This run uses the IHP SG13G2 PDK with a modified .lib file. The gates' delay, capacitance and power values were changed, so the results differ from those of the original IHP SG13G2. The other PDK files (.lef, .gds, wire RC) are unchanged.

===== config.mk =====
export PLATFORM = ihp-sg13g2
export DESIGN_NAME = seg_shift_ctrl
export DESIGN_NICKNAME = d
export VERILOG_FILES = /design/src/rtl/seg_shift_ctrl.sv
export SDC_FILE = /design/constraint.sdc
export NUM_CORES = 1
export LEC_CHECK = 0
export BUFFER_PORTS_ARGS = -buffer_cell sg13g2_buf_2
export CAP_MARGIN = 20
export CORE_ASPECT_RATIO = 1.1
export CORE_UTILIZATION = 25
export DETAILED_ROUTE_END_ITERATION = 10
export LIB_FILES = /design/modified/sg13g2_stdcell_typ_1p20V_25C.lib
export SYNTH_ARGS = -nofsm -noshare
export SYNTH_HDL_FRONTEND = slang
export SYNTH_SLANG_ARGS = --single-unit
export TNS_END_PERCENT = 50

===== constraint.sdc =====
create_clock -name SI_ClkIn -period 1.3 [get_ports SI_ClkIn]
set_clock_uncertainty 0.15 [all_clocks]
set_input_delay 0.13 -clock SI_ClkIn [delete_from_list [all_inputs] [get_ports SI_ClkIn]]
set_output_delay 0.13 -clock SI_ClkIn [all_outputs]
set_load 0.01 [all_outputs]

===== src/rtl/seg_shift_ctrl.sv =====
// Serial shift-register driver: clears the external register, then shifts each accepted
// pattern out MSB first and strobes seg_pen. Optional auto-refresh: SEG_SHIFT_AUTO_REFRESH_EN.
module seg_shift_ctrl #(
  parameter int DATA_W      = 64,
  parameter int CLK_DIV     = 4,
  parameter int REFRESH_CYC = 1000000
) (
  input  logic              SI_ClkIn,
  input  logic              SI_Reset_N,
  input  logic              load_valid,
  input  logic [DATA_W-1:0] load_data,
  output logic              load_ready,
  output logic              busy,
  output logic              done,
  output logic              seg_clk,
  output logic              seg_do,
  output logic              seg_pen,
  output logic              seg_clr_n
);

  localparam int BIT_W = $clog2(DATA_W + 1);
  localparam int DIV_W = $clog2(2 * CLK_DIV + 1);
  localparam logic [DIV_W-1:0] DIV_HALF   = DIV_W'(CLK_DIV);
  localparam logic [DIV_W-1:0] DIV_LAST   = DIV_W'(2 * CLK_DIV - 1);
  localparam logic [DIV_W-1:0] LATCH_LAST = DIV_W'(CLK_DIV - 1);
  localparam logic [BIT_W-1:0] BIT_LAST   = BIT_W'(DATA_W - 1);

  typedef enum logic [1:0] {S_CLR, S_IDLE, S_SHIFT, S_LATCH} state_t;

  state_t            r_state, w_state_nxt;
  logic [DIV_W-1:0]  r_div, w_div_nxt;
  logic [BIT_W-1:0]  r_bit, w_bit_nxt;
  logic [DATA_W-1:0] r_shift, w_shift_nxt;
  logic              r_done, w_done_nxt;
  logic              w_accept;
  logic              w_start;
  logic [DATA_W-1:0] w_start_data;

  assign w_accept = load_valid && load_ready;

`ifdef SEG_SHIFT_AUTO_REFRESH_EN
  localparam int REF_W = $clog2(REFRESH_CYC + 1);
  localparam logic [REF_W-1:0] REF_LAST = REF_W'(REFRESH_CYC - 1);

  logic [REF_W-1:0]  r_ref_cnt;
  logic [DATA_W-1:0] r_retain;
  logic              w_refresh;

  // A real load in the trigger cycle takes priority over the refresh.
  assign w_refresh    = (r_state == S_IDLE) && !w_accept && (r_ref_cnt == REF_LAST);
  assign w_start      = w_accept || w_refresh;
  assign w_start_data = w_accept ? load_data : r_retain;

  always_ff @(posedge SI_ClkIn or negedge SI_Reset_N) begin
    if (!SI_Reset_N) begin
      r_ref_cnt <= '0;
      r_retain  <= '0;
    end else begin
      if (w_accept) r_retain <= load_data;
      if ((r_state != S_IDLE) || w_start) r_ref_cnt <= '0;
      else                                r_ref_cnt <= r_ref_cnt + REF_W'(1);
    end
  end
`else
  assign w_start      = w_accept;
  assign w_start_data = load_data;
`endif

  // NOTE: state registers use non-blocking assignments so every flop samples pre-edge values.
  // NOTE: the shift register is reset too, so seg_do and any retained data are defined after reset.
  always_ff @(posedge SI_ClkIn or negedge SI_Reset_N) begin
    if (!SI_Reset_N) begin
      r_state <= S_CLR;
      r_div   <= '0;
      r_bit   <= '0;
      r_shift <= '0;
      r_done  <= 1'b0;
    end else begin
      r_state <= w_state_nxt;
      r_div   <= w_div_nxt;
      r_bit   <= w_bit_nxt;
      r_shift <= w_shift_nxt;
      r_done  <= w_done_nxt;
    end
  end

  // NOTE: every output of this block gets a default first so no latch can be inferred.
  always_comb begin
    w_state_nxt = r_state;
    w_div_nxt   = r_div;
    w_bit_nxt   = r_bit;
    w_shift_nxt = r_shift;
    w_done_nxt  = 1'b0;
    unique case (r_state)
      S_CLR: begin
        if (r_div == DIV_LAST) begin
          w_state_nxt = S_IDLE;
          w_div_nxt   = '0;
        end else begin
          w_div_nxt = r_div + DIV_W'(1);
        end
      end
      S_IDLE: begin
        if (w_start) begin
          w_state_nxt = S_SHIFT;
          w_shift_nxt = w_start_data;
          w_div_nxt   = '0;
          w_bit_nxt   = '0;
        end
      end
      S_SHIFT: begin
        if (r_div == DIV_LAST) begin
          w_div_nxt   = '0;
          w_shift_nxt = r_shift << 1;
          if (r_bit == BIT_LAST) begin
            w_state_nxt = S_LATCH;
            w_bit_nxt   = '0;
          end else begin
            w_bit_nxt = r_bit + BIT_W'(1);
          end
        end else begin
          w_div_nxt = r_div + DIV_W'(1);
        end
      end
      S_LATCH: begin
        if (r_div == LATCH_LAST) begin
          w_state_nxt = S_IDLE;
          w_div_nxt   = '0;
          w_done_nxt  = 1'b1;
        end else begin
          w_div_nxt = r_div + DIV_W'(1);
        end
      end
      default: w_state_nxt = S_CLR;
    endcase
  end

  // Outputs decode straight from flops so reset drives them asynchronously.
  assign load_ready = (r_state == S_IDLE);
  assign busy       = !load_ready;
  assign done       = r_done;
  assign seg_clr_n  = (r_state != S_CLR);
  assign seg_pen    = !((r_state == S_SHIFT) || (r_state == S_LATCH));
  assign seg_clk    = (r_state == S_SHIFT) && (r_div >= DIV_HALF);
  assign seg_do     = (r_state == S_SHIFT) && r_shift[DATA_W-1];

endmodule


===== ihp-sg13g2_excerpts/config.mk =====
# Excerpt of ihp-sg13g2/config.mk
# A value set with ?= is a default, which the design's own settings replace.
export DONT_USE_CELLS += \
sg13g2_lgcp_1 \
sg13g2_sighold \
sg13g2_slgcp_1 \
sg13g2_dfrbp_2
export MIN_ROUTING_LAYER    ?= Metal2
export MAX_ROUTING_LAYER    ?= Metal5

===== ihp-sg13g2_excerpts/tech.lef =====
# Excerpt of ihp-sg13g2/lef/sg13g2_tech.lef
LAYER Metal1
  TYPE ROUTING ;
  DIRECTION HORIZONTAL ;
  PITCH 0.42 ;
  WIDTH 0.16 ;
END Metal1
LAYER Metal2
  TYPE ROUTING ;
  DIRECTION VERTICAL ;
  PITCH 0.48 ;
  WIDTH 0.20 ;
END Metal2
LAYER Metal3
  TYPE ROUTING ;
  DIRECTION HORIZONTAL ;
  PITCH 0.42 ;
  WIDTH 0.20 ;
END Metal3
LAYER Metal4
  TYPE ROUTING ;
  DIRECTION VERTICAL ;
  PITCH 0.48 ;
  WIDTH 0.20 ;
END Metal4
LAYER Metal5
  TYPE ROUTING ;
  DIRECTION HORIZONTAL ;
  PITCH 0.42 ;
  WIDTH 0.20 ;
END Metal5
# Excerpt of ihp-sg13g2/lef/sg13g2_stdcell.lef
SITE CoreSite
  CLASS CORE ;
  SIZE 0.48 BY 3.78 ;
END CoreSite

===== ihp-sg13g2_excerpts/setRC.tcl =====
# Excerpt of ihp-sg13g2/setRC.tcl
# kohm/um and pF/um, for estimates until the routed wires are extracted.
set_layer_rc -layer Metal2 -resistance 2.53519E-03 -capacitance 1.69121E-04
set_layer_rc -layer Metal3 -resistance 1.54329E-03 -capacitance 1.82832E-04
set_layer_rc -layer Metal4 -resistance 6.31424E-04 -capacitance 1.66454E-04
set_layer_rc -layer Metal5 -resistance 6.84051E-04 -capacitance 8.57431E-05
set_wire_rc -signal -resistance 2.07259E-03 -capacitance 1.73072E-04
set_wire_rc -clock -resistance 2.48603E-03 -capacitance 1.44812E-04

===== ihp-sg13g2_excerpts/modified/cells.lib =====
/* Modified .lib (not the original IHP SG13G2 values) */
/* An excerpt, not the whole library; the values are the modified ones that the flow read. It holds,
   for a selection of cell families, the type with the most instances after synthesis (run 1). Some
   cells of the worst setup path after synthesis (run 1) are included. Delay tables are given for
   some arcs of that path, cut to the rows and columns near its slews and loads. The other tables
   are samples, cut to their first index points. Everything else is left out. */
/* /design/modified/sg13g2_stdcell_typ_1p20V_25C.lib (modified) */
library (sg13g2_stdcell_typ_1p20V_25C) {
  delay_model : table_lookup;
  capacitive_load_unit (1,pf);
  leakage_power_unit : "1pW";
  time_unit : "1ns";
  voltage_unit : "1V";
  input_threshold_pct_fall : 50;
  input_threshold_pct_rise : 50;
  nom_voltage : 1.2;
  output_threshold_pct_fall : 50;
  output_threshold_pct_rise : 50;
  slew_lower_threshold_pct_fall : 20;
  slew_lower_threshold_pct_rise : 20;
  slew_upper_threshold_pct_fall : 80;
  slew_upper_threshold_pct_rise : 80;
  power_lut_template (POWER_7x7ds1) {
    variable_1 : input_transition_time;
    variable_2 : total_output_net_capacitance;
  }
  lu_table_template (TIMING_DELAY_7x7ds1) {
    variable_1 : input_net_transition;
    variable_2 : total_output_net_capacitance;
  }
  power_lut_template (passive_POWER_7x1ds1) {
    variable_1 : input_transition_time;
  }
  cell (sg13g2_a22oi_1) {
    area : 10.8486;
    cell_leakage_power : 56.9346;
    pin (Y) {
      direction : "output";
      function : "!((A1*A2)+(B1*B2))";
      timing () {
        related_pin : "A1";
        timing_sense : negative_unate;
        timing_type : combinational;
        cell_rise (TIMING_DELAY_7x7ds1) {
          index_1 ("0.0186, 0.0966");
          index_2 ("0.001, 0.0234");
          values ( \
            "0.0346082, 0.118752", \
            "0.0524979, 0.140068" \
          );
        }
      }
      internal_power () {
        related_pin : "B2";
        rise_power (POWER_7x7ds1) {
          index_1 ("0.0186, 0.0966");
          index_2 ("0.001, 0.0234, 0.039");
          values ( \
            "0.00298599, 0.00326795, 0.00325434", \
            "0.00268042, 0.00300703, 0.00307675" \
          );
        }
      }
    }
    pin (A1) {
      direction : "input";
      capacitance : 0.00245185;
    }
    pin (A2) {
      direction : "input";
      capacitance : 0.0024456;
    }
    pin (B1) {
      direction : "input";
      capacitance : 0.00239992;
    }
    pin (B2) {
      direction : "input";
      capacitance : 0.00238216;
    }
  }
  cell (sg13g2_and2_1) {
    area : 9.072;
    cell_leakage_power : 53.6679;
    pin (X) {
      direction : "output";
      function : "(A*B)";
      timing () {
        related_pin : "A";
        timing_sense : positive_unate;
        timing_type : combinational;
        cell_rise (TIMING_DELAY_7x7ds1) {
          index_1 ("0.0186, 0.0966");
          index_2 ("0.001, 0.0234");
          values ( \
            "0.0483972, 0.0986099", \
            "0.0718957, 0.122819" \
          );
        }
      }
    }
    pin (A) {
      direction : "input";
      capacitance : 0.00205947;
    }
    pin (B) {
      direction : "input";
      capacitance : 0.00205426;
    }
  }
  cell (sg13g2_buf_1) {
    area : 7.2576;
    cell_leakage_power : 78.3251;
    pin (X) {
      direction : "output";
      function : "A";
    }
    pin (A) {
      direction : "input";
      capacitance : 0.00201442;
    }
  }
  cell (sg13g2_buf_8) {
    area : 23.5872;
    pin (X) {
      direction : "output";
      function : "A";
      timing () {
        related_pin : "A";
        timing_sense : positive_unate;
        timing_type : combinational;
        cell_rise (TIMING_DELAY_7x7ds1) {
          index_1 ("0.0186, 0.0966");
          index_2 ("0.001, 0.1872");
          values ( \
            "0.0413441, 0.0952461", \
            "0.0693221, 0.124094" \
          );
        }
      }
    }
    pin (A) {
      direction : "input";
      capacitance : 0.00762354;
    }
  }
  cell (sg13g2_dfrbpq_1) {
    area : 48.9888;
    cell_leakage_power : 270.573;
    pin (Q) {
      direction : "output";
      function : "IQ";
      timing () {
        related_pin : "CLK";
        timing_sense : non_unate;
        timing_type : rising_edge;
        cell_rise (TIMING_DELAY_7x7ds1) {
          index_1 ("0.0186, 0.0966");
          index_2 ("0.001, 0.0234, 0.039");
          values ( \
            "0.140681, 0.1994, 0.238385", \
            "0.174495, 0.233732, 0.272821" \
          );
        }
      }
    }
    pin (CLK) {
      direction : "input";
      capacitance : 0.00199417;
      internal_power () {
        rise_power (passive_POWER_7x1ds1) {
          index_1 ("0.0186, 0.0966");
          values ( \
            "0.0131457, 0.012686" \
          );
        }
      }
    }
    pin (D) {
      direction : "input";
      capacitance : 0.00102213;
    }
    pin (RESET_B) {
      direction : "input";
      capacitance : 0.0036624;
    }
    ff (IQ,IQN) {
      clear : "RESET_B'";
      clocked_on : "CLK";
      next_state : "D";
    }
  }
  cell (sg13g2_inv_1) {
    area : 5.4432;
    cell_leakage_power : 25.8313;
    pin (Y) {
      direction : "output";
      function : "!(A)";
      timing () {
        related_pin : "A";
        timing_sense : negative_unate;
        timing_type : combinational;
        cell_rise (TIMING_DELAY_7x7ds1) {
          index_1 ("0.0186, 0.0966");
          index_2 ("0.001, 0.0234");
          values ( \
            "0.0199478, 0.08235", \
            "0.0386384, 0.123558" \
          );
        }
      }
    }
    pin (A) {
      direction : "input";
      capacitance : 0.00235131;
    }
  }
  cell (sg13g2_mux2_1) {
    area : 18.144;
    cell_leakage_power : 145.34;
    pin (X) {
      direction : "output";
      function : "(!S*A0)+(S*A1)";
      timing () {
        related_pin : "A0";
        timing_sense : positive_unate;
        timing_type : combinational;
        cell_rise (TIMING_DELAY_7x7ds1) {
          index_1 ("0.0186, 0.0966");
          index_2 ("0.001, 0.0234, 0.039");
          values ( \
            "0.0629876, 0.119291, 0.154682", \
            "0.0913016, 0.14787, 0.183338" \
          );
        }
      }
    }
    pin (A0) {
      direction : "input";
      capacitance : 0.00275274;
    }
    pin (A1) {
      direction : "input";
      capacitance : 0.00285576;
    }
    pin (S) {
      direction : "input";
      capacitance : 0.00499981;
    }
  }
  cell (sg13g2_nand2_2) {
    area : 10.8864;
    pin (Y) {
      direction : "output";
      function : "!(A*B)";
      timing () {
        related_pin : "B";
        timing_sense : negative_unate;
        timing_type : combinational;
        cell_rise (TIMING_DELAY_7x7ds1) {
          index_1 ("0.174, 0.3294");
          index_2 ("0.001, 0.0468, 0.078");
          values ( \
            "0.0581394, 0.159644, 0.206729", \
            "0.0737771, 0.211195, 0.269952" \
          );
        }
      }
    }
    pin (A) {
      direction : "input";
      capacitance : 0.0044733;
    }
    pin (B) {
      direction : "input";
      capacitance : 0.0045705;
    }
  }
  cell (sg13g2_nand3_1) {
    area : 9.072;
    cell_leakage_power : 42.7206;
    pin (Y) {
      direction : "output";
      function : "!(A*B*C)";
    }
    pin (A) {
      direction : "input";
      capacitance : 0.00230382;
    }
    pin (B) {
      direction : "input";
      capacitance : 0.00240759;
    }
    pin (C) {
      direction : "input";
      capacitance : 0.00238334;
    }
  }
  cell (sg13g2_nand4_1) {
    area : 10.8864;
    pin (Y) {
      direction : "output";
      function : "!(A*B*C*D)";
      timing () {
        related_pin : "C";
        timing_sense : negative_unate;
        timing_type : combinational;
        cell_fall (TIMING_DELAY_7x7ds1) {
          index_1 ("0.0186, 0.0966");
          index_2 ("0.001, 0.0234");
          values ( \
            "0.0752302, 0.244258", \
            "0.099598, 0.272747" \
          );
        }
      }
    }
    pin (A) {
      direction : "input";
      capacitance : 0.00229682;
    }
    pin (B) {
      direction : "input";
      capacitance : 0.00240827;
    }
    pin (C) {
      direction : "input";
      capacitance : 0.00242326;
    }
    pin (D) {
      direction : "input";
      capacitance : 0.00239947;
    }
  }
  cell (sg13g2_nor2_1) {
    area : 7.2576;
    cell_leakage_power : 48.0956;
    pin (Y) {
      direction : "output";
      function : "!(A+B)";
    }
    pin (A) {
      direction : "input";
      capacitance : 0.00246295;
    }
    pin (B) {
      direction : "input";
      capacitance : 0.00236444;
    }
  }
  cell (sg13g2_nor2b_2) {
    area : 12.7008;
    pin (Y) {
      direction : "output";
      function : "!(A+!B_N)";
      timing () {
        related_pin : "B_N";
        timing_sense : positive_unate;
        timing_type : combinational;
        cell_rise (TIMING_DELAY_7x7ds1) {
          index_1 ("0.0186, 0.0966");
          index_2 ("0.001, 0.0468");
          values ( \
            "0.0502767, 0.136948", \
            "0.0746138, 0.161361" \
          );
        }
      }
    }
    pin (A) {
      direction : "input";
      capacitance : 0.00459404;
    }
    pin (B_N) {
      direction : "input";
      capacitance : 0.00217118;
    }
  }
  cell (sg13g2_o21ai_1) {
    area : 9.072;
    cell_leakage_power : 89.9144;
    pin (Y) {
      direction : "output";
      function : "!((A1+A2)*B1)";
      timing () {
        related_pin : "A2";
        timing_sense : negative_unate;
        timing_type : combinational;
        cell_fall (TIMING_DELAY_7x7ds1) {
          index_1 ("0.0186, 0.0966");
          index_2 ("0.001, 0.0234, 0.039");
          values ( \
            "0.0243799, 0.0828773, 0.122673", \
            "0.0387907, 0.104619, 0.144929" \
          );
        }
      }
      internal_power () {
        related_pin : "B1";
        rise_power (POWER_7x7ds1) {
          index_1 ("0.0186, 0.0966, 0.174");
          index_2 ("0.001, 0.0234");
          values ( \
            "0.00162257, 0.00211461", \
            "0.00147563, 0.00188848", \
            "0.00161769, 0.00174989" \
          );
        }
      }
    }
    pin (A1) {
      direction : "input";
      capacitance : 0.0023938;
    }
    pin (A2) {
      direction : "input";
      capacitance : 0.00237183;
    }
    pin (B1) {
      direction : "input";
      capacitance : 0.00227884;
    }
  }
  cell (sg13g2_xnor2_1) {
    area : 14.5152;
    cell_leakage_power : 107.122;
    pin (Y) {
      direction : "output";
      function : "!(A^B)";
      timing () {
        related_pin : "A";
        timing_sense : non_unate;
        timing_type : combinational;
        cell_rise (TIMING_DELAY_7x7ds1) {
          index_1 ("0.0186, 0.0966");
          index_2 ("0.001, 0.0234");
          values ( \
            "0.0315497, 0.108121", \
            "0.0475239, 0.126778" \
          );
        }
      }
    }
    pin (A) {
      direction : "input";
      capacitance : 0.0059591;
    }
    pin (B) {
      direction : "input";
      capacitance : 0.00539361;
    }
  }
}

(results with the modified .lib)
== After elaboration in Yosys (flattened, before gate mapping) ==
Index checks and enable logic that the tools add are counted.
Widths: inputs -> output; s select.
Storage, ports and cells
  register bits after elaboration: 78
  latch bits: 0
  memory bits (writable): 0
  bits in read-only memories: 0
  output and inout bits: 7
  memories kept: 0
Cells by class
  add/sub/neg operators: 2
  multipliers: 0
  divide/modulo/power cells: 0
  $lt $le $gt $ge: 1
  equal/unequal tests: 11
  shift-type cells: 0
  muxes and demuxes: 19
  bitwise operators: 0
  reduce and logical (&&, ||, !) cells: 12
Operators by type and width (count)
  $mux 64: 2
  $pmux 64 s2: 1
  $mux 7: 3
  $pmux 7 s2: 1
  $mux 4: 3
  $pmux 4 s3: 1
  $mux 2: 5
  $ne 2x2->1 const B: 4
  $pmux 2 s4: 1
  $add 7x1->7 const B: 1
  $eq 7x6->1 const B: 1
  $reduce_and 5->1: 1
  $add 4x1->4 const B: 1
  $eq 2x2->1 const B: 2
  $eq 4x2->1 const B: 1
  $eq 4x3->1 const B: 1
  $ge 4x3->1 const B: 1
  $reduce_bool 2->1: 2
  $logic_and 1x1->1: 3
  $reduce_and 3->1: 1
  $eq 2x1->1 const B: 1
  $logic_not 1->1: 2
  $logic_not 2->1: 1
  $mux 1: 2
  3 further kinds: 3

== Depth between registers and ports, before layout ==
Gate-level depths: netlist (run 1).
  depth in word-level cells: 4
  depth in mapped cells: 7

== Least setup slack after synthesis (run 1) ==
Ideal clock, no wire load.
  path kind: flip-flop to flip-flop
  start: reg r_state[1]
  end: reg r_shift[63]
  setup time: 105 ps
  arrival time: 663 ps
  data required time: 1045 ps
  path slack: 382 ps
  stages on the path, launching flop included: 7
  clock period less this slack: 918 ps
  cells stage by stage: dfrbpq_1 -> nor2b_2 -> nand4_1 -> nand2_2 -> buf_8 -> buf_8 -> o21ai_1
On the way
  cells in the longest elaborated chain, start to end: 4
Ends and longest elaborated chain
  start, declared: line 30  | state_t r_state, w_state_nxt;
  start signal, assigned: line 79  | r_state <= w_state_nxt;
  $eq 2x1->1: line 94, 139
  $logic_and 1x1->1: line 39  | assign w_accept = load_valid && load_ready;
  $ne 2x1->1 (no line)
  $reduce_and 3->1 (no line)
  end signal, assigned: line 82  | r_shift <= w_shift_nxt;
  end, declared: line 33  | logic [DATA_W-1:0] r_shift, w_shift_nxt;
Several ways; a longest one is shown, not always the timed one.
A chain may end at the register's enable or synchronous reset.

== Worst setup path in the final report (run 1) ==
  start: in load_valid
  end: reg r_shift[14]
On the way
  cells in the longest elaborated chain, start to end: 3
Ends and longest elaborated chain
  start, declared: line 10  | input logic load_valid,
  $logic_and 1x1->1: line 39
  $ne 2x1->1 (no line)
  $reduce_and 3->1 (no line)
Every way passes these cells.

== The excerpt's cells in the synthesized netlist (run 1) ==
Cells by type
  dfrbpq_1: count 78, total area 3821.1 um2
  inv_1: count 71, total area 386.5 um2
  o21ai_1: count 64, total area 580.6 um2
  a22oi_1: count 57, total area 618.4 um2
  nor2_1: count 17, total area 123.4 um2
  buf_1: count 15, total area 108.9 um2
  nand3_1: count 9, total area 81.6 um2
  buf_8: count 5, total area 117.9 um2
  and2_1: count 4, total area 36.3 um2
  mux2_1: count 2, total area 36.3 um2
  nand4_1: count 2, total area 21.8 um2
  xnor2_1: count 1, total area 14.5 um2
  nor2b_2: count 1, total area 12.7 um2
  nand2_2: count 1, total area 10.9 um2
  other types (13): count 36, total area 388.3 um2
  all cells: count 363, total area 6359.1 um2

== Slew, load and delay along the worst setup path after synthesis (run 1) ==
Ideal clock, no wire load.
Launch
  path kind: flip-flop to flip-flop
  launch clock arrival: 0.0000 ns
Arc by arc
  dfrbpq_1: timing arc CLK -> Q, edges rise -> rise, slew at the input 0.0000 ns, fanout 7, output load 0.0159 pF, arc delay 0.1716 ns
  nor2b_2: timing arc B_N -> Y, edges rise -> rise, slew at the input 0.0669 ns, fanout 5, output load 0.0123 pF, arc delay 0.0867 ns
  nand4_1: timing arc C -> Y, edges rise -> fall, slew at the input 0.0478 ns, fanout 5, output load 0.0137 pF, arc delay 0.1811 ns
  nand2_2: timing arc B -> Y, edges fall -> rise, slew at the input 0.1762 ns, fanout 2, output load 0.0101 pF, arc delay 0.0787 ns
  buf_8: timing arc A -> X, edges rise -> rise, slew at the input 0.0585 ns, fanout 10, output load 0.0460 pF, arc delay 0.0688 ns
  buf_8: timing arc A -> X, edges rise -> rise, slew at the input 0.0279 ns, fanout 10, output load 0.0250 pF, arc delay 0.0517 ns
  o21ai_1: timing arc A2 -> Y, edges rise -> fall, slew at the input 0.0195 ns, fanout 1, output load 0.0010 pF, arc delay 0.0246 ns
At the end point
  arrival time: 0.6632 ns
  data required time: 1.0449 ns
  path slack: 0.3818 ns

(results with the modified .lib)
==> key figures, run 1 <==
Floorplanning
  – Tapcell Cnt: 0
  – Die Ht: 202 microns
  – Die ar.: 0.0378 sq mm
  – Die Wd: 187 microns
  – Row Count: 43
  – Ports: 74
  – Core Region: 0.0247 sq mm
  – Initial Util: about a quarter

Worst setup path
  – Largest stage delay on the critical path: 260 ps
  – Critical path cell sequence: dlygate4sd3_1 -> buf_2 -> nand3b_1 -> nand2_2 -> buf_2 -> buf_1 -> o21ai_1
  – Worst EP required: 1240 ps
  – Cell mode on critical path: buf_2
  – Critical-path top delay cell: dlygate4sd3_1
  – Maximum fanout along the worst path: 8
  – CP Data Arrival Time: 1050 ps
  – CP endpoint kind: flip-flop
  – CP top delay family: buffers and inverters
  – CP Class: in -> reg
  – Crit path buf inv count: 4
  – Startpoint Class: input pin

Timing
  – Setup WS post-layout: 188 ps
  – Final setup vio count: 0
  – Hold violation total from the final report: 0
  – Setup TNS: 0 ps
  – Final Cycle Share: 85.6%
  – RSZ-0062 raised after global routing: false
  – Max-slew headroom: 91.7%
  – Final Slew Violations: 0
  – Worst-margin pin slew: ~210 ps
  – Max-fanout violation count: 1
  – Max Fclk: 899 MHz
  – Final worst path period need: 1110 ps

Global routing
  – First-pass GRT wire length: 22400 microns
  – Largest net degree at the start of global routing: 17
  – Vias in the first global route: 3397
  – GRT Total Usage: 5.19%
  – GR Overflow Total: 0
  – Initial antenna violation count: 0

Drt
  – Pre-antenna DRT Iters: 4
  – Post-Route WL: 14200 microns
  – Antenna violation net count after detailed routing: 0
  – Metal3 routed WL: 5610 microns
  – DR iter-0 viols: 210
  – Via density: 6.06
  – WL Metal2: ~7900 microns
  – Wirelength per Cell: 25.8 microns
  – Via count: between 3000 and 4000
  – Post-route DRC: 0
  – Metal4 wire length: 620 microns

Synth
  – Post-Syn Instances: 363
  – Seq/Total Area, Yosys: 60.1%
  – Post-synth top area cell: dfrbpq_1
  – Most numerous cell in the Yosys netlist: dfrbpq_1
  – Synth cell count leaders: dfrbpq_1 (78), inv_1 (71), o21ai_1 (64), a22oi_1 (57), nor2_1 (17)
  – Synthesized cell area: 0.00636 sq mm
  – Synthesis-stage register bit count: 78
  – Top FF cell, synth: dfrbpq_1
  – Synth top area share: between 60% and 70%
  – Yosys Warn Count: 1
  – Unique cell type count in the Yosys netlist: 27
  – Area contributors post-synth: dfrbpq_1 (60%), a22oi_1 (9.7%), o21ai_1 (9.1%)
  – Avg Cell Area, Syn: 17.5 sq um
  – Post-Syn Nets: 430

Placement
  – DP Area: 0.00718 sq mm
  – Dpl ws: 211 ps
  – PortBufs: 73
  – GP Congestion: 0.486
  – HPWL after DPL: 10400 microns

Clock network
  – CTS root buf: buf_8
  – Sink Count: 78
  – Clock Path Buffers: 2
  – Clk Latency, worst-skew pair: 200 ps
  – TritonCTS clock tree: done
  – Clock transition at path regs: 20 ps
  – Postcts setup bufs: 0
  – H-Tree Depth: 4
  – CTS Buf Count: 17

Cells and area
  – Design area: 0.00902 sq mm
  – Share of layout cells above drive strength 1: 17.7%
  – Layout area overhead: 41.8%
  – Ant diodes: 0
  – Fin nets: 616
  – Post-Route Utilization: 36.6%

Pwr
  – Lkg Pwr: 485 nW
  – VDD IR-drop max: 9050 uV
  – Power per cell area: between 1000 and 1500 mW/mm^2

Run status
  – Status: finished with violations
  – Failing checks: fanout limit

Run
  – Max cap viols: 0

Worst hold path
  – Worst min path class: reg -> reg
worst register-to-register path: cells and delay by family (launching register included):
kind,cells,stage delay [ps]
DFF,1,210
AOI/OAI and AO/OA,1,50
and+or+nand+nor,2,360
buffers and inverters,2,220
report_power, final:
group,internal [mW],switching (mW)
registers,5.49,0.308
logic,0.776,0.825
clock network,1.56,0.665
total,7.83,1.80
worst paths after layout:
| kind | start | to | slack, ps | depth (start not counted) |
|---|---|---|---|---|
| max | load_valid | r_shift[14]$_DFFE_PN0P_ | 190 | 7 |
| min | r_bit[6]$_DFFE_PN0P_ | r_bit[6]$_DFFE_PN0P_ | 70 | 1 |
| max reg2reg | r_state[0]$_DFFE_PN0P_ | r_shift[14]$_DFFE_PN0P_ | 210 | 5 |
| min reg2reg | r_bit[6]$_DFFE_PN0P_ | r_bit[6]$_DFFE_PN0P_ | 70 | 1 |
| min in group asynchronous | SI_Reset_N | r_shift[60]$_DFFE_PN0P_ | 220 | 2 |
| max in group asynchronous | SI_Reset_N | r_shift[13]$_DFFE_PN0P_ | 430 | 4 |
sequential cells by signal, summed over array words and instances, names as in the netlist:
name and flops:
r_div 4, r_bit 7, done 1, r_state 2, r_shift 64
placed cells by master (no fill, tap or decap), drive strengths merged:
cell type    count
xnor2            1
mux2             2
nand4            2
and4             1
nand3b           2
nand2            8
inv             71
nor4             1
o21ai           64
nand3            9
a22oi           57
and2             4
nor2b            3
buf            142
nor3             5
nand2b           1
a21oi            4
and3             1
a221oi           7
dfrbpq          78
dlygate4sd3     66
nor2            17
a21o             3
area by class of cell:
type / instances / area, sq um
Clock buffer: 19 / 764
Fill cell: 1552 / 15600
Inverter: 71 / 386
Multi-Input combinational cell: 192 / 1910
Sequential cell: 78 / 3820
Timing Repair Buffer: 189 / 2140
per-stage QoR:
stage / hold slack [ps] / instances / total power, mW
final: 68.0 / 549 / 9.63
after global routing: 79.4 / 549 / 10.1
after CTS: 70.0 / 549 / 9.69
after detailed placement: 67.3 / 464 / 7.32
after global placement: 67.6 / 464 / 7.24
after floorplan: 56.7 / 363 / 6.79
metal layers:
metal,part of all wire [%],global-route usage (%),vias to the layer above
Metal5,0,0,-
Metal4,4.4,0,0
Metal3,40,7.26,106
Metal2,56,14.1,1528
Metal1,-,-,1694
timing repair:
action                    in CTS  in global routing
hold endpoints to repair      69                  0
resized for setup              0                  0
hold buffers                  66                  0
cells by family after synthesis:
logic type	Yosys count	synth area share, %
XOR/XNOR	1	0.228
AND/OR/NAND/NOR	54	7.56
flip-flops	78	60.1
AO/OA/AOI/OAI	135	21.6
buffers and inverters	93	9.93
multiplexers	2	0.571
Note: power is estimated with default switching activity, not from simulation.
==> inputs of run 2 (changes only) <==
--- a/config.mk
+++ b/config.mk
@@ -9,8 +9,10 @@
 export CAP_MARGIN = 20
 export CORE_ASPECT_RATIO = 1.1
 export CORE_UTILIZATION = 25
+export CTS_CLUSTER_SIZE = 4
 export DETAILED_ROUTE_END_ITERATION = 10
 export LIB_FILES = /design/modified/sg13g2_stdcell_typ_1p20V_25C.lib
+export RECOVER_POWER = 50
 export SYNTH_ARGS = -nofsm -noshare
 export SYNTH_HDL_FRONTEND = slang
 export SYNTH_SLANG_ARGS = --single-unit
==> constraint.sdc (replaced) <==
create_clock -name SI_ClkIn -period 1.4 [get_ports SI_ClkIn]
set_clock_uncertainty 0.15 [all_clocks]
set_input_delay 0.14 -clock SI_ClkIn [delete_from_list [all_inputs] [get_ports SI_ClkIn]]
set_output_delay 0.14 -clock SI_ClkIn [all_outputs]
set_load 0.01 [all_outputs]
(results with the modified .lib)
==> key figures, run 2 (synthesized netlist as in run 1, its figures left out) <==
Run status
  – Status: finished with violations (unchanged)
  – Failing checks: fanout limit (unchanged)

Floorplanning
  – Initial Util: 25.8% (unchanged)
  – Die ar.: 0.0378 sq mm (unchanged)
  – Row Count: 43 (unchanged)
  – Core Region: 0.0247 sq mm (unchanged)
  – Die Wd: 187 microns (unchanged)
  – Ports: 74 (unchanged)
  – Tapcell Cnt: 0 (unchanged)
  – Die Ht: 202 microns (unchanged)

Placement
  – HPWL after DPL: 10400 microns (about the same)
  – GP Congestion: 0.495 (was 0.486)
  – Placed Cells: 461 (was 464)
  – PortBufs: 73 (unchanged)
  – DP Area: 0.00712 sq mm (was 0.00718 sq mm)
  – Dpl ws: 276 ps (was 211 ps)

Drt
  – Post-route DRC: 0 (unchanged)
  – Post-Route WL: 14000 microns (was 14200 microns)
  – Wirelength per Cell: 25.7 microns (was 25.8 microns)
  – Pre-antenna DRT Iters: 4 (unchanged)
  – Via density: 5.89 (was 6.06)
  – Via count: 3217 (was 3328)
  – Antenna violation net count after detailed routing: 0 (unchanged)
  – DR iter-0 viols: 164 (was 210)

Timing
  – Worst Hold Margin: 73.1 ps (was 68.0 ps)
  – Max-slew headroom: 92.3% (was 91.7%)
  – Max Fclk: 856 MHz
  – Worst-margin pin slew: 192 ps (was 209 ps)
  – Final setup vio count: 0 (unchanged)
  – RSZ-0062 raised after global routing: false (unchanged)
  – Setup WS post-layout: 232 ps (was 188 ps)
  – Hold violation total from the final report: 0 (unchanged)
  – Max-fanout violation count: 1 (unchanged)
  – Final Cycle Share: approximately 83%
  – Final worst path period need: roughly 1200 ps
  – Final Slew Violations: 0 (unchanged)
  – Setup TNS: 0 ps (unchanged)

Cells and area
  – Post-Route Utilization: 36.3% (was 36.6%)
  – Share of layout cells above drive strength 1: 16.8% (was 17.7%)
  – Layout area overhead: 40.8% (was 41.8%)
  – Fin nets: 613 (was 616)
  – Design area: 0.00896 sq mm (was 0.00902 sq mm)
  – Largest registers: r_shift: 64 flops, r_bit: 7 flops, r_div: 4 flops (unchanged)
  – Ant diodes: 0 (unchanged)
  – Max reg flops: 64 (unchanged)
  – Top reg by flops: r_shift (unchanged)
  – Most common cell after layout, fill and taps aside: dfrbpq_1 (unchanged)
  – Non-filler cells, final: 546 (was 549)
  – Most frequent cells in the layout: dfrbpq_1 (78), buf_2 (73), inv_1 (71) (was dfrbpq_1 (78), buf_2 (75), inv_1 (71))

Clock network
  – Clk Latency, worst-skew pair: 200 ps (about the same)
  – Clock transition at path regs: 20 ps (about the same)
  – Clock Path Buffers: 2 (unchanged)
  – TritonCTS clock tree: done (unchanged)
  – Sink Count: 78 (unchanged)
  – Postcts setup bufs: 0 (unchanged)
  – H-Tree Depth: 4 (unchanged)
  – # resized after CTS: 0 (unchanged)
  – CTS root buf: buf_8 (unchanged)
  – Hold buffer count at cts: 66 (unchanged)
  – CTS Buf Count: 17 (unchanged)

Pwr
  – Combinational share of power: 16.4% (was 16.6%)
  – Sw Share: 18.8% (was 18.7%)
  – Sequential Power Share: 60.4% (was 60.2%)
  – Sw power: 1.67 mW (was 1.80 mW)
  – VDD IR-drop max: 18300 uV (was 9050 uV)
  – Lkg Pwr: 484 nW (was 485 nW)
  – Power per cell area: 996 mW/mm^2 (was 1070 mW/mm^2)
  – Power Total: 8.92 mW (was 9.63 mW)
  – Pint: 7.25 mW (was 7.83 mW)
  – Clock power frac: 23.2% (was 23.1%)

Worst setup path
  – Startpoint Class: flip-flop (was input pin)
  – CP endpoint kind: flip-flop (unchanged)
  – Worst setup path startpoint: r_state[1]$_DFFE_PN0P_ (was load_valid)
  – Maximum fanout along the worst path: 8 (unchanged)
  – CP Class: reg -> reg (was in -> reg)
  – CP Data Arrival Time: 1110 ps (was 1050 ps)
  – Worst reg2reg path startpoint: r_state[1]$_DFFE_PN0P_ (was r_state[0]$_DFFE_PN0P_)
  – Worst EP required: 1340 ps (was 1240 ps)

Global routing
  – First-pass GRT wire length: 22000 microns (was 22400 microns)
  – GRT Total Usage: 5.07% (was 5.19%)
  – Largest net degree at the start of global routing: 17 (unchanged)
  – Initial antenna violation count: 0 (unchanged)
  – GR Overflow Total: 0 (unchanged)
  – Vias in the first global route: 3435 (was 3397)

Worst hold path
  – Hold wc startpoint: r_bit[6]$_DFFE_PN0P_ (unchanged)
  – Worst min path class: reg -> reg (unchanged)

Run
  – Max cap viols: 0 (unchanged)
run 2: worst max-delay path: stages, from the launching register on:
cell and delay [ps]:
dfrbpq_1 200, nor2b_1 140, nand4_1 130, buf_1 100, nand2_2 80, buf_2 110, buf_1 120, o21ai_1 50
run 2: final timing paths:
kind / end / slack (ps) / depth (start not counted)
max: r_shift[43]$_DFFE_PN0P_ / 230 / 7
min: r_bit[6]$_DFFE_PN0P_ / 70 / 1
max reg2reg: r_shift[43]$_DFFE_PN0P_ / 230 / 7
min reg2reg: r_bit[6]$_DFFE_PN0P_ / 70 / 1
max in group asynchronous: r_shift[25]$_DFFE_PN0P_ / 530 / 4
min in group asynchronous: r_shift[55]$_DFFE_PN0P_ / 250 / 2
run 2: cell type report:
type                            count  area (sq um)
Multi-Input combinational cell    192          1910
Clock buffer                       19           764
Inverter                           71           386
Sequential cell                    78          3820
Timing Repair Buffer              186          2080
Fill cell                        1569         15700
run 2: routing by layer:
metal   wire length [microns]  track usage, %
Metal5                      3               0
Metal2                   7950            13.3
Metal3                   5750            7.49
Metal4                    308               0
run 2: power groups by stage:
| stage | sequential, mW | combinational (mW) | clock, mW |
|---|---|---|---|
| final | 5.39 | 1.46 | 2.07 |
| after CTS | 5.39 | 1.48 | 2.11 |
| after floorplan | 5.31 | 0.995 | 0 |
| after detailed placement | 5.41 | 1.38 | 0 |
| after global routing | 5.45 | 1.70 | 2.19 |
| after global placement | 5.39 | 1.32 | 0 |
==> inputs of run 3 (changes only) <==
==> constraint.sdc (replaced) <==
create_clock -name SI_ClkIn -period 1.2 [get_ports SI_ClkIn]
set_clock_uncertainty 0.15 [all_clocks]
set_input_delay 0.12 -clock SI_ClkIn [delete_from_list [all_inputs] [get_ports SI_ClkIn]]
set_output_delay 0.12 -clock SI_ClkIn [all_outputs]
set_load 0.01 [all_outputs]
(results with the modified .lib)
==> key figures, run 3 (synthesized netlist as in run 1, its figures left out) <==
Cells and area
  – Fillers: 1551 (was 1569)
  – Max reg flops: 64 (unchanged)
  – Most frequent cells in the layout: dfrbpq_1 (78), buf_2 (77), inv_1 (71) (was dfrbpq_1 (78), buf_2 (73), inv_1 (71))
  – Fin nets: 616 (was 613)
  – Share of layout cells above drive strength 1: 17.9% (was 16.8%)
  – Most common cell after layout, fill and taps aside: dfrbpq_1 (unchanged)
  – Ant diodes: 0 (unchanged)
  – Top reg by flops: r_shift (unchanged)
  – Layout area overhead: 41.4% (was 40.8%)
  – Largest registers: r_shift: 64 flops, r_bit: 7 flops, r_div: 4 flops (unchanged)

Drt
  – Metal3 routed WL: 5800 microns (was 5750 microns)
  – DR iter-0 viols: 232 (was 164)
  – Via count: 3336 (was 3217)
  – Antenna violation net count after detailed routing: 0 (unchanged)
  – WL Metal2: 8160 microns (was 7950 microns)
  – Pre-antenna DRT Iters: 4 (unchanged)
  – Metal4 wire length: 472 microns (was 308 microns)
  – Highest routed layer: Metal4 (was Metal5)
  – Post-Route WL: 14400 microns (was 14000 microns)
  – Via density: 6.08 (was 5.89)
  – Wirelength per Cell: 26.3 microns (was 25.7 microns)
  – Post-route DRC: 0 (unchanged)

Floorplanning
  – Core Region: 0.0247 sq mm (unchanged)
  – Ports: 74 (unchanged)
  – Die Wd: 187 microns (unchanged)
  – Row Count: 43 (unchanged)
  – Tapcell Cnt: 0 (unchanged)
  – Initial Util: 25.8% (unchanged)
  – Die ar.: 0.0378 sq mm (unchanged)
  – Die Ht: 202 microns (unchanged)

Pwr
  – Sw power: 1.96 mW (was 1.67 mW)
  – Sequential Power Share: 60.3% (was 60.4%)
  – Sw Share: 18.8% (about the same)
  – Combinational share of power: 16.7% (was 16.4%)
  – Lkg Pwr: 485 nW (was 484 nW)
  – VDD IR-drop max: 11600 uV (was 18300 uV)
  – Power per cell area: 1160 mW/mm^2 (was 996 mW/mm^2)
  – Pint: 8.48 mW (was 7.25 mW)
  – Clock power frac: 23.1% (was 23.2%)

Worst setup path
  – Worst EP required: 1140 ps (was 1340 ps)
  – CP Data Arrival Time: 990 ps (was 1110 ps)
  – RR Endpoint: r_shift[15]$_DFFE_PN0P_ (was r_shift[43]$_DFFE_PN0P_)
  – Startpoint Class: flip-flop (unchanged)
  – Critical Path Sink: r_shift[15]$_DFFE_PN0P_ (was r_shift[43]$_DFFE_PN0P_)
  – Worst setup path startpoint: r_state[1]$_DFFE_PN0P_ (unchanged)
  – Worst reg2reg path startpoint: r_state[1]$_DFFE_PN0P_ (unchanged)
  – Maximum fanout along the worst path: 8 (unchanged)
  – R2R Setup Slk: 150 ps (was 230 ps)
  – CP Class: reg -> reg (unchanged)
  – Reg2reg path depth: 6 (was 7)
  – CP endpoint kind: flip-flop (unchanged)

Timing
  – Final Slew Violations: 0 (unchanged)
  – Final setup vio count: 0 (unchanged)
  – Hold violation total from the final report: 0 (unchanged)
  – Setup TNS: 0 ps (unchanged)
  – Final worst path period need: 1050 ps (was 1170 ps)
  – Max-fanout violation count: 1 (unchanged)
  – Final Cycle Share: 87.5% (was 83.4%)
  – Worst-margin pin slew: 197 ps (was 192 ps)
  – Max-slew headroom: 92.1% (was 92.3%)
  – Max Fclk: 952 MHz (was 856 MHz)
  – Setup WS post-layout: 150 ps (was 232 ps)
  – RSZ-0062 raised after global routing: false (unchanged)

Run status
  – Status: finished with violations (unchanged)
  – Failing checks: fanout limit (unchanged)

Clock network
  – H-Tree Depth: 4 (unchanged)
  – CTS Buf Count: 17 (unchanged)
  – TritonCTS clock tree: done (unchanged)
  – Clock Path Buffers: 2 (unchanged)
  – Clock transition at path regs: 20 ps (about the same)
  – Clk Latency, worst-skew pair: 200 ps (about the same)
  – Sink Count: 78 (unchanged)
  – CTS root buf: buf_8 (unchanged)

Global routing
  – Initial antenna violation count: 0 (unchanged)
  – GR Overflow Total: 0 (unchanged)
  – First-pass GRT wire length: 22400 microns (was 22000 microns)
  – GRT Total Usage: 5.21% (was 5.07%)
  – Vias in the first global route: 3441 (was 3435)
  – Largest net degree at the start of global routing: 17 (unchanged)

Placement
  – Dpl ws: 142 ps (was 276 ps)
  – PortBufs: 73 (unchanged)
  – GP Congestion: 0.491 (was 0.495)
  – HPWL after DPL: 10400 microns (about the same)

Worst hold path
  – Hold depth: 1 (unchanged)
  – Worst min path class: reg -> reg (unchanged)

Run
  – Max cap viols: 0 (unchanged)
==> run 3: how the worst min path moves through the flow <==
stage | start | endpoint | slack [ps]
6_report | r_bit[6]$_DFFE_PN0P_ | r_bit[6]$_DFFE_PN0P_ | 80
5_1_grt | r_bit[6]$_DFFE_PN0P_ | r_bit[6]$_DFFE_PN0P_ | 90
4_1_cts | r_bit[6]$_DFFE_PN0P_ | r_bit[6]$_DFFE_PN0P_ | 80
3_5_place_dp | r_bit[6]$_DFFE_PN0P_ | r_bit[6]$_DFFE_PN0P_ | 70
3_3_place_gp | r_bit[6]$_DFFE_PN0P_ | r_bit[6]$_DFFE_PN0P_ | 70
2_1_floorplan | load_data[1] | r_shift[1]$_DFFE_PN0P_ | 50
==> run 3: worst max-delay path, cell delays in order (launching register included) <==
cell and delay [ps]:
dfrbpq_1 200, nor2b_2 100, nand4_1 140, nand2_2 90
buf_1 120, buf_1 110, o21ai_1 40
==> run 3: layer usage <==
metal | up-vias | track usage, %
Metal1 | 1704 | -
Metal2 | 1553 | 13.6
Metal3 | 79 | 7.56
Metal4 | 0 | 0.159
Metal5 | - | 0
==> run 3: final cells by class <==
type,count,area [sq um],share of cell area (%)
Clock buffer,19,764,8.49
Inverter,71,386,4.30
Multi-Input combinational cell,192,1910,21.2
Sequential cell,78,3820,42.5
Timing Repair Buffer,189,2120,23.5
==> run 3: per-stage QoR <==
stage	cells	hold WS (ps)	total power [mW]	util [%]	cell area (sq um)
after floorplan	363	46.7	7.35	-	6360
after global placement	464	69.8	7.84	29.1	7170
after detailed placement	464	72.4	7.93	29.1	7170
after CTS	549	79.3	10.5	36.5	9010
after global routing	549	91.3	10.9	36.5	9000
final	549	77.6	10.4	36.5	9000
==> run 3: repair_timing <==
item                       CTS  global route
hold endpoints to repair    71             0
setup buffers                0             0
setup endpoints to repair    0             0
gates resized for setup      0             0
hold buffers                66             0
==> run 3: power groups by stage <==
stage	Sequential [mW]	Clock, mW	Combinational, mW
6_report	6.29	2.41	1.74
2_1_floorplan	6.19	0	1.16
3_3_place_gp	6.27	0	1.57
3_5_place_dp	6.31	0	1.62
5_1_grt	6.37	2.55	2.01
4_1_cts	6.29	2.45	1.75
